$ cat src/rtl/usb_hub_ctrl.sv
// rtl/usb_hub_ctrl.sv - USB hub upstream line monitor, address commit and downstream port reset control
module usb_hub_ctrl #(
  parameter int NUM_PORTS       = 4,
  parameter int RESET_TIMEOUT   = 480000,
  parameter int SUSPEND_TIMEOUT = 144000,
  parameter int PORT_RST_CYCLES = 480000
) (
  input  logic                 clk_i,
  input  logic                 rst_n_i,
  input  logic                 dp_i,
  input  logic                 dm_i,
  input  logic                 addr_valid_i,
  input  logic [6:0]           addr_in_i,
  input  logic                 status_done_i,
  input  logic [NUM_PORTS-1:0] port_rst_req_i,
  output logic [1:0]           line_state_o,
  output logic                 bus_reset_o,
  output logic                 suspended_o,
  output logic                 resume_o,
  output logic [6:0]           dev_addr_o,
  output logic [NUM_PORTS-1:0] port_rst_o,
  output logic [NUM_PORTS-1:0] port_en_o
);

  localparam int RW = $clog2(RESET_TIMEOUT + 1);
  localparam int SW = $clog2(SUSPEND_TIMEOUT + 1);
  localparam int PW = $clog2(PORT_RST_CYCLES + 1);

  localparam logic [RW-1:0] RST_MAX = RW'(RESET_TIMEOUT);
  localparam logic [SW-1:0] SUS_MAX = SW'(SUSPEND_TIMEOUT);
  localparam logic [PW-1:0] PRT_MAX = PW'(PORT_RST_CYCLES);

  localparam logic [1:0] LS_SE0 = 2'b00;
  localparam logic [1:0] LS_J   = 2'b10;
  localparam logic [1:0] LS_K   = 2'b01;

  typedef enum logic {
    ST_ACTIVE  = 1'b0,
    ST_SUSPEND = 1'b1
  } state_e;

  logic [1:0]    sync1_q, sync2_q;
  logic [1:0]    ls;
  logic [RW-1:0] se0_cnt_q, se0_cnt_d;
  logic [SW-1:0] j_cnt_q, j_cnt_d;
  state_e        state_q, state_d;
  logic          bus_reset_q, bus_reset_d;
  logic          bus_rst_hit;
  logic          resume;
  logic [6:0]    dev_addr_q, dev_addr_d;
  logic [6:0]    pend_q, pend_d;
  logic          pend_v_q, pend_v_d;
  logic [NUM_PORTS-1:0]         port_rst_q, port_rst_d;
  logic [NUM_PORTS-1:0]         port_en_q, port_en_d;
  logic [NUM_PORTS-1:0][PW-1:0] pcnt_q, pcnt_d;

  assign ls = sync2_q;

  // Two-flop synchronizer for the raw bus lines; idles at J out of reset.
  always_ff @(posedge clk_i or negedge rst_n_i) begin
    if (!rst_n_i) begin
      sync1_q <= LS_J;
      sync2_q <= LS_J;
    end else begin
      sync1_q <= {dp_i, dm_i};
      sync2_q <= sync1_q;
    end
  end

  // Line-state counters and ACTIVE/SUSPEND next-state logic.
  always_comb begin
    se0_cnt_d   = se0_cnt_q;
    j_cnt_d     = j_cnt_q;
    state_d     = state_q;
    resume      = 1'b0;
    bus_rst_hit = (ls == LS_SE0) && (se0_cnt_q == RST_MAX - RW'(1));

    if (ls == LS_SE0) begin
      if (se0_cnt_q != RST_MAX) se0_cnt_d = se0_cnt_q + RW'(1);
    end else begin
      se0_cnt_d = '0;
    end

    if (ls == LS_J) begin
      if (j_cnt_q != SUS_MAX) j_cnt_d = j_cnt_q + SW'(1);
    end else begin
      j_cnt_d = '0;
    end

    case (state_q)
      ST_ACTIVE: begin
        if (ls == LS_J && j_cnt_q == SUS_MAX - SW'(1)) state_d = ST_SUSPEND;
      end
      ST_SUSPEND: begin
        // Bus reset leaves suspend silently; SE1 is simply ignored here.
        if (bus_rst_hit) begin
          state_d = ST_ACTIVE;
        end else if (ls == LS_K) begin
          state_d = ST_ACTIVE;
          resume  = 1'b1;
        end
      end
      default: state_d = ST_ACTIVE;
    endcase

    bus_reset_d = bus_rst_hit;
  end

  // Pending/committed address handling; bus reset wins over any strobe.
  always_comb begin
    dev_addr_d = dev_addr_q;
    pend_d     = pend_q;
    pend_v_d   = pend_v_q;
    if (bus_rst_hit) begin
      dev_addr_d = '0;
      pend_d     = '0;
      pend_v_d   = 1'b0;
    end else if (addr_valid_i && status_done_i) begin
      dev_addr_d = addr_in_i;
      pend_d     = '0;
      pend_v_d   = 1'b0;
    end else if (addr_valid_i) begin
      pend_d     = addr_in_i;
      pend_v_d   = 1'b1;
    end else if (status_done_i && pend_v_q) begin
      dev_addr_d = pend_q;
      pend_d     = '0;
      pend_v_d   = 1'b0;
    end
  end

  // Independent per-port reset timers; a port enables as its reset drops.
  always_comb begin
    port_rst_d = port_rst_q;
    port_en_d  = port_en_q;
    pcnt_d     = pcnt_q;
    for (int i = 0; i < NUM_PORTS; i++) begin
      if (bus_rst_hit) begin
        port_rst_d[i] = 1'b0;
        port_en_d[i]  = 1'b0;
        pcnt_d[i]     = '0;
      end else if (port_rst_q[i]) begin
        if (pcnt_q[i] == PW'(1)) begin
          port_rst_d[i] = 1'b0;
          port_en_d[i]  = 1'b1;
          pcnt_d[i]     = '0;
        end else begin
          pcnt_d[i] = pcnt_q[i] - PW'(1);
        end
      end else if (port_rst_req_i[i] && state_q != ST_SUSPEND) begin
        port_rst_d[i] = 1'b1;
        port_en_d[i]  = 1'b0;
        pcnt_d[i]     = PRT_MAX;
      end
    end
  end

  // State register for everything behind the synchronizer.
  always_ff @(posedge clk_i or negedge rst_n_i) begin
    if (!rst_n_i) begin
      se0_cnt_q   <= '0;
      j_cnt_q     <= '0;
      state_q     <= ST_ACTIVE;
      bus_reset_q <= 1'b0;
      dev_addr_q  <= '0;
      pend_q      <= '0;
      pend_v_q    <= 1'b0;
      port_rst_q  <= '0;
      port_en_q   <= '0;
      pcnt_q      <= '0;
    end else begin
      se0_cnt_q   <= se0_cnt_d;
      j_cnt_q     <= j_cnt_d;
      state_q     <= state_d;
      bus_reset_q <= bus_reset_d;
      dev_addr_q  <= dev_addr_d;
      pend_q      <= pend_d;
      pend_v_q    <= pend_v_d;
      port_rst_q  <= port_rst_d;
      port_en_q   <= port_en_d;
      pcnt_q      <= pcnt_d;
    end
  end

  assign line_state_o = sync2_q;
  assign bus_reset_o  = bus_reset_q;
  assign suspended_o  = (state_q == ST_SUSPEND);
  assign resume_o     = resume;
  assign dev_addr_o   = dev_addr_q;
  assign port_rst_o   = port_rst_q;
  assign port_en_o    = port_en_q;

endmodule

$ cat config.mk
export PLATFORM = asap7
export DESIGN_NAME = usb_hub_ctrl
export DESIGN_NICKNAME = d
export VERILOG_FILES = /design/src/rtl/usb_hub_ctrl.sv
export SDC_FILE = /design/constraint.sdc
export NUM_CORES = 1
export LEC_CHECK = 0
export BUFFER_PORTS_ARGS = -buffer_cell BUFx2_ASAP7_75t_R
export CORE_ASPECT_RATIO = 1.4
export CORE_MARGIN = 1
export CORE_UTILIZATION = 56
export CORNER = BC
export DETAILED_ROUTE_END_ITERATION = 6
export HOLD_SLACK_MARGIN = 10.0
export MAX_ROUTING_LAYER = M5
export PLACE_DENSITY = 0.78
export SLEW_MARGIN = 25
export SYNTH_ARGS = -nofsm -noshare
export SYNTH_HDL_FRONTEND = slang
export SYNTH_SLANG_ARGS = --single-unit
$ cat constraint.sdc
# times in ps, capacitances in fF
create_clock -name clk_i -period 242 [get_ports clk_i]
set_clock_uncertainty 10 [all_clocks]
set_input_delay 24.2 -clock clk_i [delete_from_list [all_inputs] [get_ports clk_i]]
set_output_delay 24.2 -clock clk_i [all_outputs]
set_load 1 [all_outputs]
==> qor.yml, run 1 <==
maxCapViolations: 0
synthSimpleGateAreaFrac: 0.256
drive_above_1_share: 0.371
routed_wl_mm: 2.26
clk_latency_ps: 64
critPathTopFamily: "simple AND/OR/NAND/NOR gates"
synth_seq_cells: 142
path_buf_inv: 1
dr_wl_m3_mm: 1.32
syn_inst: 781
cts_resized: 0
powerDensity_nw_per_um2: 18200
grt_max_degree: 33
die_x_um: 14.1
cts_tree: "done"
preCtsSetupSlack_ps: 3.61
fillers: 967
crit_path_cell_trace: "OR5x1 > OR3x2 > OR3x1 > OAI21x1 > BUFx3 > NAND2x2 > OA211x2"
drc: 0
fp.dieH_um: 19.0
critPathArrivalTime_ps: 289
yosysWarnings: 1
pwr-share-seq: 0.356
yosysTopAreaCell: "DFFASRHQNx1"
post_drt_via_cell_ratio: 6.80
avgSynthCellArea_um2: 0.147
ctsLongestPathBuffers: 2
slowest_delay_ps: 44
crit_path_top_delay_cell: "DFFASRHQNx1"
finalWeightedCongestion: 0.645
ys_seq_area_frac: 0.468
core_um2: 202
synth.distinct_cells: 38
startpoint_type: "flop"
p_switching_mw: 0.863
timing.rr.start: "se0_cnt_q[4]"
path_class: "flop to flop"
firstDrtPassIters: 3
hold_path.class: "input pin to async pin"
synth_xor_area_frac: 0.0377
p_clk_frac: 0.343
p_int_mw: 1.77
dr_total_vias: 8482
grt_pass1_vias: 8113
post_dp_cell_area_um2: 133
hold_viol: 0
finalSetupViolCount: 2
grt_pass1_wl_mm: 3.73
cts_buffers: 17
worstMarginPinSlew_ps: 114
fin_crit_ps: 243
multi_input_area_um2: 56.1
rsz0062_at_grt: "yes"
ir_worst_vdd_v: 0.00989
outcome: "finished with violations"
synth_adder_area_share: 0
start_util: 0.570
rows: 62
synth.most_common_cell: "DFFASRHQNx1"
diodes: 0
synth_top_area_frac: 0.468
die_area_um2: 267
wl_per_cell_um: 1.81
worstSetupEndpointType: "flop"
root_buffer: "BUFx4"
io_buffers: 36
overflow: 0
synth-compound-area-share: 0.190
grtUsageTotal: 0.139
leakage_nw: 82.3
final_nets: 1128
numClockSinks: 142
fin_tns_setup_ps: -1.90
timing.hold.ws_ps: 9.65
setup_ws_ps: -1.29
dp_hpwl_mm: 1.60
violations: "negative setup slack"
synthTopCellsByCount: "DFFASRHQNx1, AND3x1, INVx1, AND2x2, AO21x1"
postRouteAntennaNets: 0
fmax_mhz: 4110
pwr-share-comb: 0.302
area_delta_synth_final_pct: 25.7
cts_max_level: 4
total_power_mw: 2.63
ioPinCount: 37
async_flop_share: 1.00
fin_crit_sh: 1.01
worstSetupStartpoint: "se0_cnt_q[4]"
clk_pin_slew_ps: 13
drv_slew: 0
swShare: 0.328
synth_top_flop_cell: "DFFASRHQNx1"
wl_m2_um: 738
slew-limit-headroom: 0.644
synth.cell_area_um2: 115
synthTopCellsByArea: "DFFASRHQNx1, AND3x1, AND2x2"
cp_max_fo: 7
synth_comb_area_leader: "simple AND/OR/NAND/NOR gates"
drt_iter0_markers: 180
wl_m4_um: 173
seq_area_um2: 53.8
rrSetupSlack_ps: -1
finalInstanceArea_um2: 144
cp.required_ps: 287
layer usage:
metal	track usage	vias to the layer above	part of all wire
M7	-	-	0
M6	-	0	0
M5	0.0219	0	0.013
M4	0.0221	28	0.077
M3	0.249	406	0.58
M2	0.219	4765	0.33
M1	-	3283	-
power by group through the flow:
stage | Sequential (mW) | Combinational, mW | Clock (mW)
floorplan | 0.956 | 0.589 | 0
global placement | 0.949 | 0.739 | 0
detailed placement | 0.948 | 0.748 | 0
CTS | 0.936 | 0.784 | 0.906
global route | 0.945 | 0.827 | 0.934
finish | 0.936 | 0.794 | 0.902
final cells by class:
class                           instances  share of cell area
Timing Repair Buffer                  196               0.111
Sequential cell                       142               0.373
Multi-Input combinational cell        536               0.389
Tie cell                              142              0.0430
Tap cell                              124              0.0250
Inverter                               76              0.0231
Clock buffer                           22              0.0302
Clock inverter                         10             0.00616
worst reg2reg max path, stage by stage, from the launching register on:
cell         delay [ps]
DFFASRHQNx1          44
OR5x1                40
OR3x2                37
OR3x1                27
OAI21x1              23
BUFx3                25
NAND2x2               9
OA211x2              22
metrics by stage:
stage          utilization  std cells
2_1_floorplan            -        922
3_3_place_gp         0.660       1134
3_5_place_dp         0.660       1134
4_1_cts              0.713       1241
5_1_grt              0.717       1248
6_report             0.717       1248
path summary, 6_finish.rpt:
kind,to,cells past startpoint
min in group clk_i,dev_addr_o[1],5
hold / removal,j_cnt_q[11],5
max in group asynchronous,pcnt_q[60],6
hold reg to reg,line_state_o[0],1
setup / recovery,pcnt_q[44],7
setup reg to reg,pcnt_q[44],7
layout by cell type (no fill, tap or decap), types with 26 or more instances in the layout:
master | netlist | routed
AND2x2 | 71 | 68
AND3x1 | 77 | 77
AND4x1 | 31 | 31
AO21x1 | 47 | 46
AOI21x1 | 39 | 39
BUFx2 | 20 | 106
BUFx3 | 4 | 82
DFFASRHQNx1 | 142 | 142
INVx1 | 75 | 75
NAND2x1 | 45 | 40
OA211x2 | 26 | 26
OA21x2 | 38 | 38
OR3x1 | 29 | 29
TIEHIx1 | 1 | 142
kinds of logic (layout without fill, tap and decap cells):
group                     count (synthesis)  in the layout
AOI/OAI and AO/OA                       192            192
xor gates and xnor gates                 27             27
and+or+nand+nor                         317            317
DFF                                     142            142
other                                     1            142
buffers and inverters                   102            304
flip-flops by register name, summed over array words and instances, names as in the netlist:
register,flops
line_state_o,2
pend_q,7
se0_cnt_q,19
bus_reset_o,1
port_en_o,4
pend_v_q,1
port_rst_o,4
pcnt_q,76
dev_addr_o,7
sync1_q,2
suspended_o,1
j_cnt_q,18
repair_timing:
item / CTS / global route
setup buffers: 4 / 7
hold buffers: 71 / 0
setup endpoints to repair: 2 / 18
gates cloned: 0 / 0
pin swaps: 3 / 5
endpoints found under the hold margin: 191 / 0
Power figures use the tool's default switching activity.
==> run 2: changes to the inputs <==
- CORE_ASPECT_RATIO: 1.4 -> 0.75
- CORE_UTILIZATION: 56 -> 67
- PLACE_DENSITY: 0.78 -> unset
- PLACE_DENSITY_LB_ADDON: unset -> 0.08
- clock period: 242 -> 300 ps (I/O delays scaled with it)
==> run 2 against run 1 <==
Effect of this change:
- the run now ends clean
- first-iteration DRC count decreased by 12%
- final area decreased by 6.6%
- sequential power decreased by 16%
- critical path depth unchanged
- critical endpoint is now pcnt_q[21]
- highest routed layer unchanged
==> qor.yml, run 2 (same netlist as run 1, synthesis figures left out) <==
outcome: "finished clean"  # was finished with violations
powerDensity_nw_per_um2: 15200  # was 18200 nW/µm²
rsz0062_at_grt: "no"  # was yes
numClockSinks: 142  # unchanged
final_nets: 1034  # was 1128
hold_viol: 0  # unchanged
dr_total_vias: 8415  # was 8482
slew-limit-headroom: 0.484  # was 0.644
rrSetupSlack_ps: 20  # was -1 ps
finalWeightedCongestion: 0.639  # was 0.645
diodes: 0  # unchanged
pwr-share-seq: 0.382  # was 0.356
overflow: 0  # unchanged
postCtsSetupRepairBufs: 0  # was 4
cts_buffers: 17  # unchanged
seq_area_um2: 53.8  # unchanged
die_x_um: 17.1  # was 14.1 µm
grtUsageTotal: 0.151  # was 0.139
fillers: 722  # was 967
fmax_mhz: 3570  # was 4110 MHz
cts_max_level: 4  # unchanged
post_drt_via_cell_ratio: 7.57  # was 6.80
layout_common_cells: "DFFASRHQNx1, TIEHIx1, BUFx2"  # unchanged
path_class: "flop to flop"  # unchanged
swShare: 0.338  # was 0.328
pwr-share-comb: 0.256  # was 0.302
worstSetupEndpointType: "flop"  # unchanged
timing.rr.start: "se0_cnt_q[0]"  # was se0_cnt_q[4]
firstDrtPassIters: 3  # unchanged
ctsLongestPathBuffers: 2  # unchanged
crit_end: "pcnt_q[21]"  # was pcnt_q[44]
cp.required_ps: 338  # was 287 ps
crit_path_top_delay_cell: "DFFASRHQNx1"  # unchanged
postRouteAntennaNets: 0  # unchanged
top_regs: "pcnt_q x76, se0_cnt_q x19, j_cnt_q x18"  # unchanged
drv_slew: 0  # unchanged
reg2reg_depth: 7  # unchanged
cp_max_fo: 11  # was 7
startpoint_type: "flop"  # unchanged
ioPinCount: 37  # unchanged
drc: 0  # unchanged
worstSetupStartpoint: "se0_cnt_q[0]"  # was se0_cnt_q[4]
maxCapViolations: 0  # unchanged
start_util: 0.689  # was 0.570
drt_iter0_markers: 158  # was 180
worstMarginPinSlew_ps: 165  # was 114 ps
clk_pin_slew_ps: 12  # was 13 ps
drive_above_1_share: 0.307  # was 0.371
path_buf_inv: 1  # unchanged
fin_crit_ps: 280  # was 243 ps
grt_max_degree: 42  # was 33
die_area_um2: 228  # was 267 µm²
p_clk_frac: 0.362  # was 0.343
ir_worst_vdd_v: 0.00836  # was 0.00989 V
setup_ws_ps: 19.7  # was -1.29 ps
io_buffers: 36  # unchanged
cts_tree: "done"  # unchanged
multi_input_area_um2: 55.6  # was 56.1 µm²
hold_path.class: "input pin to flop"  # was input pin to async pin
rows: 41  # was 62
cp_num_cells: 7  # unchanged
root_buffer: "BUFx4"  # unchanged
grt_pass1_wl_mm: 3.57  # was 3.73 mm
largest_register_ffs: 76  # unchanged
finalSetupViolCount: 0  # was 2
clk_latency_ps: 63  # was 64 ps
dp_hpwl_mm: 1.50  # was 1.60 mm
critPathTopFamily: "simple AND/OR/NAND/NOR gates"  # unchanged
fin_crit_sh: 0.934  # was 1.01
routed_wl_mm: 2.17  # was 2.26 mm
p_switching_mw: 0.694  # was 0.863 mW
total_power_mw: 2.06  # was 2.63 mW
leakage_nw: 71.2  # was 82.3 nW
crit_path_cell_trace: "OR5x1 > OR3x2 > NOR2x1 > AO21x1 > BUFx3 > NAND2x1 > AOI21x1"  # was OR5x1 > OR3x2 > OR3x1 > OAI21x1 > BUFx3 > NAND2x2 > OA211x2
top_register: "pcnt_q"  # unchanged
fp.dieH_um: 13.3  # was 19.0 µm
slowest_delay_ps: 53  # was 44 ps
p_int_mw: 1.36  # was 1.77 mW
wl_per_cell_um: 1.95  # was 1.81 µm
area_delta_synth_final_pct: 17.4  # was 25.7%
r2r_end: "pcnt_q[21]"  # was pcnt_q[44]
critPathArrivalTime_ps: 318  # was 289 ps
fin_tns_setup_ps: 0  # was -1.90 ps
core_um2: 167  # was 202 µm²
grt_pass1_vias: 7575  # was 8113
preCtsSetupSlack_ps: 28.2  # was 3.61 ps
-- run 2: power by group through the flow --
stage               logic (mW)  clock network [mW]  registers (mW)
floorplan                0.457                   0           0.771
global placement         0.492                   0           0.792
detailed placement       0.504                   0           0.794
CTS                      0.521               0.745           0.784
global route             0.549               0.770           0.792
finish                   0.526               0.743           0.786
-- run 2: layout make-up --
cell class,instances,share of cell area
well taps,82,0.0177
inverters,76,0.0247
clock inverters,11,0.0113
tie cells,142,0.0460
repair buffers,102,0.0577
multi-input cells,536,0.412
flip-flops and latches,142,0.399
clock buffers,21,0.0314
-- run 2: repair_timing --
action,CTS,global route
gates resized for setup,0,0
hold buffers,44,3
endpoints found under the hold margin,71,3
-- run 2: worst min path at each step --
stage                            from         endpoint  depth (start not counted)
floorplan                     rst_n_i  line_state_o[1]                          0
CTS                      addr_in_i[6]        pend_q[6]                          5
global placement           sync1_q[1]  line_state_o[1]                          1
finish              port_rst_req_i[1]    port_rst_o[1]                          5
global route        port_rst_req_i[1]    port_rst_o[1]                          5
detailed placement               dm_i       sync1_q[0]                          1
-- run 2: routing by layer --
| layer | up-vias | part of all wire | GRT usage | wire, µm |
|---|---|---|---|---|
| M7 | - | 0 | - | 0 |
| M6 | 0 | 0 | - | 0 |
| M5 | 0 | 0.012 | 0.0198 | 26 |
| M4 | 41 | 0.11 | 0.0242 | 235 |
| M3 | 571 | 0.53 | 0.245 | 1140 |
| M2 | 4708 | 0.35 | 0.277 | 762 |
| M1 | 3095 | - | - | - |
-- run 2: worst reg2reg max path: stages (launching register included) --
cell and delay (ps):
DFFASRHQNx1 53, OR5x1 39, OR3x2 40, NOR2x1 30, AO21x1 45, BUFx3 31
NAND2x1 10, AOI21x1 9
-- run 2: metrics by stage --
stage | utilization | instances | hold slack [ps] | area [µm²]
2_1_floorplan | - | 922 | -5.79 | 121
3_3_place_gp | 0.754 | 1033 | 21.1 | 126
5_1_grt | 0.809 | 1112 | 10.0 | 135
6_report | 0.809 | 1112 | 11.1 | 135
4_1_cts | 0.808 | 1109 | 10.4 | 135
3_5_place_dp | 0.754 | 1033 | 21.1 | 126
==> run 3: changes to the inputs <==
--- a/config.mk
+++ b/config.mk
@@ -7,3 +7,3 @@
 export LEC_CHECK = 0
-export BUFFER_PORTS_ARGS = -buffer_cell BUFx2_ASAP7_75t_R
+export BUFFER_PORTS_ARGS = -buffer_cell BUFx4_ASAP7_75t_R
 export CORE_ASPECT_RATIO = 0.75
==> constraint.sdc (replaced) <==
# times in ps, capacitances in fF
create_clock -name clk_i -period 300 [get_ports clk_i]
set_clock_uncertainty 10 [all_clocks]
set_input_delay 15 -clock clk_i [delete_from_list [all_inputs] [get_ports clk_i]]
set_output_delay 15 -clock clk_i [all_outputs]
set_load 1 [all_outputs]
==> run 3 against run 2 <==
Effect of this change:
- critical path depth is the same
- power fell by 1.6%
- clock power decreased by 8.2%
- via count is 2.4% higher
- critical endpoint is now pend_v_q
==> qor.yml, run 3 (same netlist as run 1, synthesis figures left out) <==
outcome: "finished clean"  # unchanged
dr_wl_m3_mm: 1.26  # was 1.14 mm
critPathTopFamily: "simple AND/OR/NAND/NOR gates"  # unchanged
hold_path.class: "input pin to async pin"  # was input pin to flop
drt_iter0_markers: 202  # was 158
crit_path_top_delay_cell: "DFFASRHQNx1"  # unchanged
firstDrtPassIters: 4  # was 3
powerDensity_nw_per_um2: 14700  # was 15200 nW/µm²
fin_crit_sh: 0.901  # was 0.934
critPathArrivalTime_ps: 318  # about the same
leakage_nw: 73.6  # was 71.2 nW
io_buffers: 36  # unchanged
postRouteAntennaNets: 0  # unchanged
wl_m2_um: 780  # was 762 µm
ioPinCount: 37  # unchanged
cts_max_level: 4  # unchanged
numClockSinks: 142  # unchanged
slew-limit-headroom: 0.330  # was 0.484
post_drt_via_cell_ratio: 7.55  # was 7.57
maxCapViolations: 0  # unchanged
dr_total_vias: 8617  # was 8415
cts_buffers: 17  # unchanged
layout_common_cells: "DFFASRHQNx1, TIEHIx1, AND3x1"  # was DFFASRHQNx1, TIEHIx1, BUFx2
timing.hold.ws_ps: 10.9  # was 11.1 ps
multi_input_area_um2: 55.6  # unchanged
fin_crit_ps: 270  # was 280 ps
p_clk_frac: 0.337  # was 0.362
fp.dieH_um: 13.3  # unchanged
worstSetupEndpointType: "flop"  # unchanged
cp.required_ps: 348  # was 338 ps
clk_latency_ps: 64  # was 63 ps
ctsLongestPathBuffers: 2  # unchanged
fillers: 729  # was 722
die_area_um2: 228  # unchanged
root_buffer: "BUFx4"  # unchanged
final_nets: 1063  # was 1034
grtUsageTotal: 0.164  # was 0.151
grt_pass1_wl_mm: 3.81  # was 3.57 mm
dp_hpwl_mm: 1.57  # was 1.50 mm
core_um2: 167  # unchanged
cts_tree: "done"  # unchanged
p_int_mw: 1.33  # was 1.36 mW
seq_area_um2: 53.8  # unchanged
rrSetupSlack_ps: 30  # was 20 ps
pwr-share-comb: 0.273  # was 0.256
drive_above_1_share: 0.326  # was 0.307
finalSetupViolCount: 0  # unchanged
wl_m4_um: 262  # was 235 µm
wl_per_cell_um: 2.04  # was 1.95 µm
worstMarginPinSlew_ps: 214  # was 165 ps
fin_tns_setup_ps: 0  # unchanged
finalWeightedCongestion: 0.635  # was 0.639
startpoint_type: "flop"  # unchanged
slowest_delay_ps: 53  # about the same
path_buf_inv: 2  # was 1
drv_slew: 0  # unchanged
clk_pin_slew_ps: 14  # was 12 ps
postCtsSetupRepairBufs: 0  # unchanged
cp_max_fo: 16  # was 11
drc: 0  # unchanged
hold_viol: 0  # unchanged
rows: 41  # unchanged
area_delta_synth_final_pct: 19.4  # was 17.4%
crit_path_cell_trace: "NAND2x1 > OR3x1 > OR3x1 > OR3x1 > BUFx3 > OA211x2 > BUFx2"  # was OR5x1 > OR3x2 > NOR2x1 > AO21x1 > BUFx3 > NAND2x1 > AOI21x1
routed_wl_mm: 2.33  # was 2.17 mm
diodes: 0  # unchanged
pwr-share-seq: 0.390  # was 0.382
top_regs: "pcnt_q x76, se0_cnt_q x19, j_cnt_q x18"  # unchanged
overflow: 0  # unchanged
die_x_um: 17.1  # unchanged
largest_register_ffs: 76  # unchanged
cts_resized: 0  # unchanged
p_switching_mw: 0.694  # about the same
grt_pass1_vias: 7918  # was 7575
top_register: "pcnt_q"  # unchanged
ir_worst_vdd_v: 0.0114  # was 0.00836 V
fmax_mhz: 3700  # was 3570 MHz
rsz0062_at_grt: "no"  # unchanged
grt_max_degree: 56  # was 42
path_class: "flop to flop"  # unchanged
swShare: 0.343  # was 0.338
start_util: 0.689  # unchanged
cpMostUsedCell: "OR3x1"
==> run 3: worst min-delay path, stage by stage <==
cell    delay, ps
BUFx2          10
BUFx2          12
BUFx2          12
BUFx4          16
BUFx2          17
BUFx6f         24
==> run 3: layout make-up <==
type / instances / share of cell area
Multi-Input combinational cell: 536 / 0.405
Sequential cell: 142 / 0.392
Timing Repair Buffer: 131 / 0.0803
Tie cell: 142 / 0.0453
Clock buffer: 20 / 0.0276
Inverter: 76 / 0.0243
Tap cell: 82 / 0.0174
Clock inverter: 12 / 0.00765
==> run 3: repair_timing <==
item                                    in CTS  in global routing
hold buffers                                73                  1
hold endpoints to repair                   162                  1
endpoints found under the setup margin       0                  0
==> run 3: per-stage QoR <==
step	worst slack (ps)	utilization	area, µm²	power (mW)	instances
2_1_floorplan	34.3	-	121	1.23	922
3_3_place_gp	43.3	0.762	127	1.29	1035
3_5_place_dp	38.3	0.762	127	1.31	1035
4_1_cts	30.9	0.822	137	2.01	1140
5_1_grt	25.0	0.823	137	2.07	1141
6_report	29.7	0.823	137	2.02	1141
==> run 3: routing by layer <==
layer | track usage | up-vias | share of wire
M1 | - | 3153 | -
M2 | 0.290 | 4777 | 0.34
M3 | 0.274 | 655 | 0.54
M4 | 0.0282 | 32 | 0.11
M5 | 0.0197 | 0 | 0.012
M6 | - | 0 | 0
M7 | - | - | 0
==> run 3: path summary, 6_finish.rpt <==
path                                         from         endpoint  cells after the start
worst max register to register    line_state_o[1]         pend_v_q                      7
worst max-delay path              line_state_o[1]         pend_v_q                      7
max in group asynchronous                 rst_n_i       sync1_q[1]                      5
worst min-delay path                      rst_n_i       pcnt_q[17]                      6
worst min register to register         sync1_q[1]  line_state_o[1]                      1
min in group clk_i              port_rst_req_i[1]     port_en_o[1]                      6
==> run 3: power by group through the flow <==
stage                     logic (mW)  registers, mW  clock network, mW
after floorplan                0.457          0.771                  0
after global placement         0.502          0.792                  0
after detailed placement       0.516          0.796                  0
after CTS                      0.546          0.786              0.682
after global routing           0.575          0.794              0.705
final                          0.552          0.788              0.682
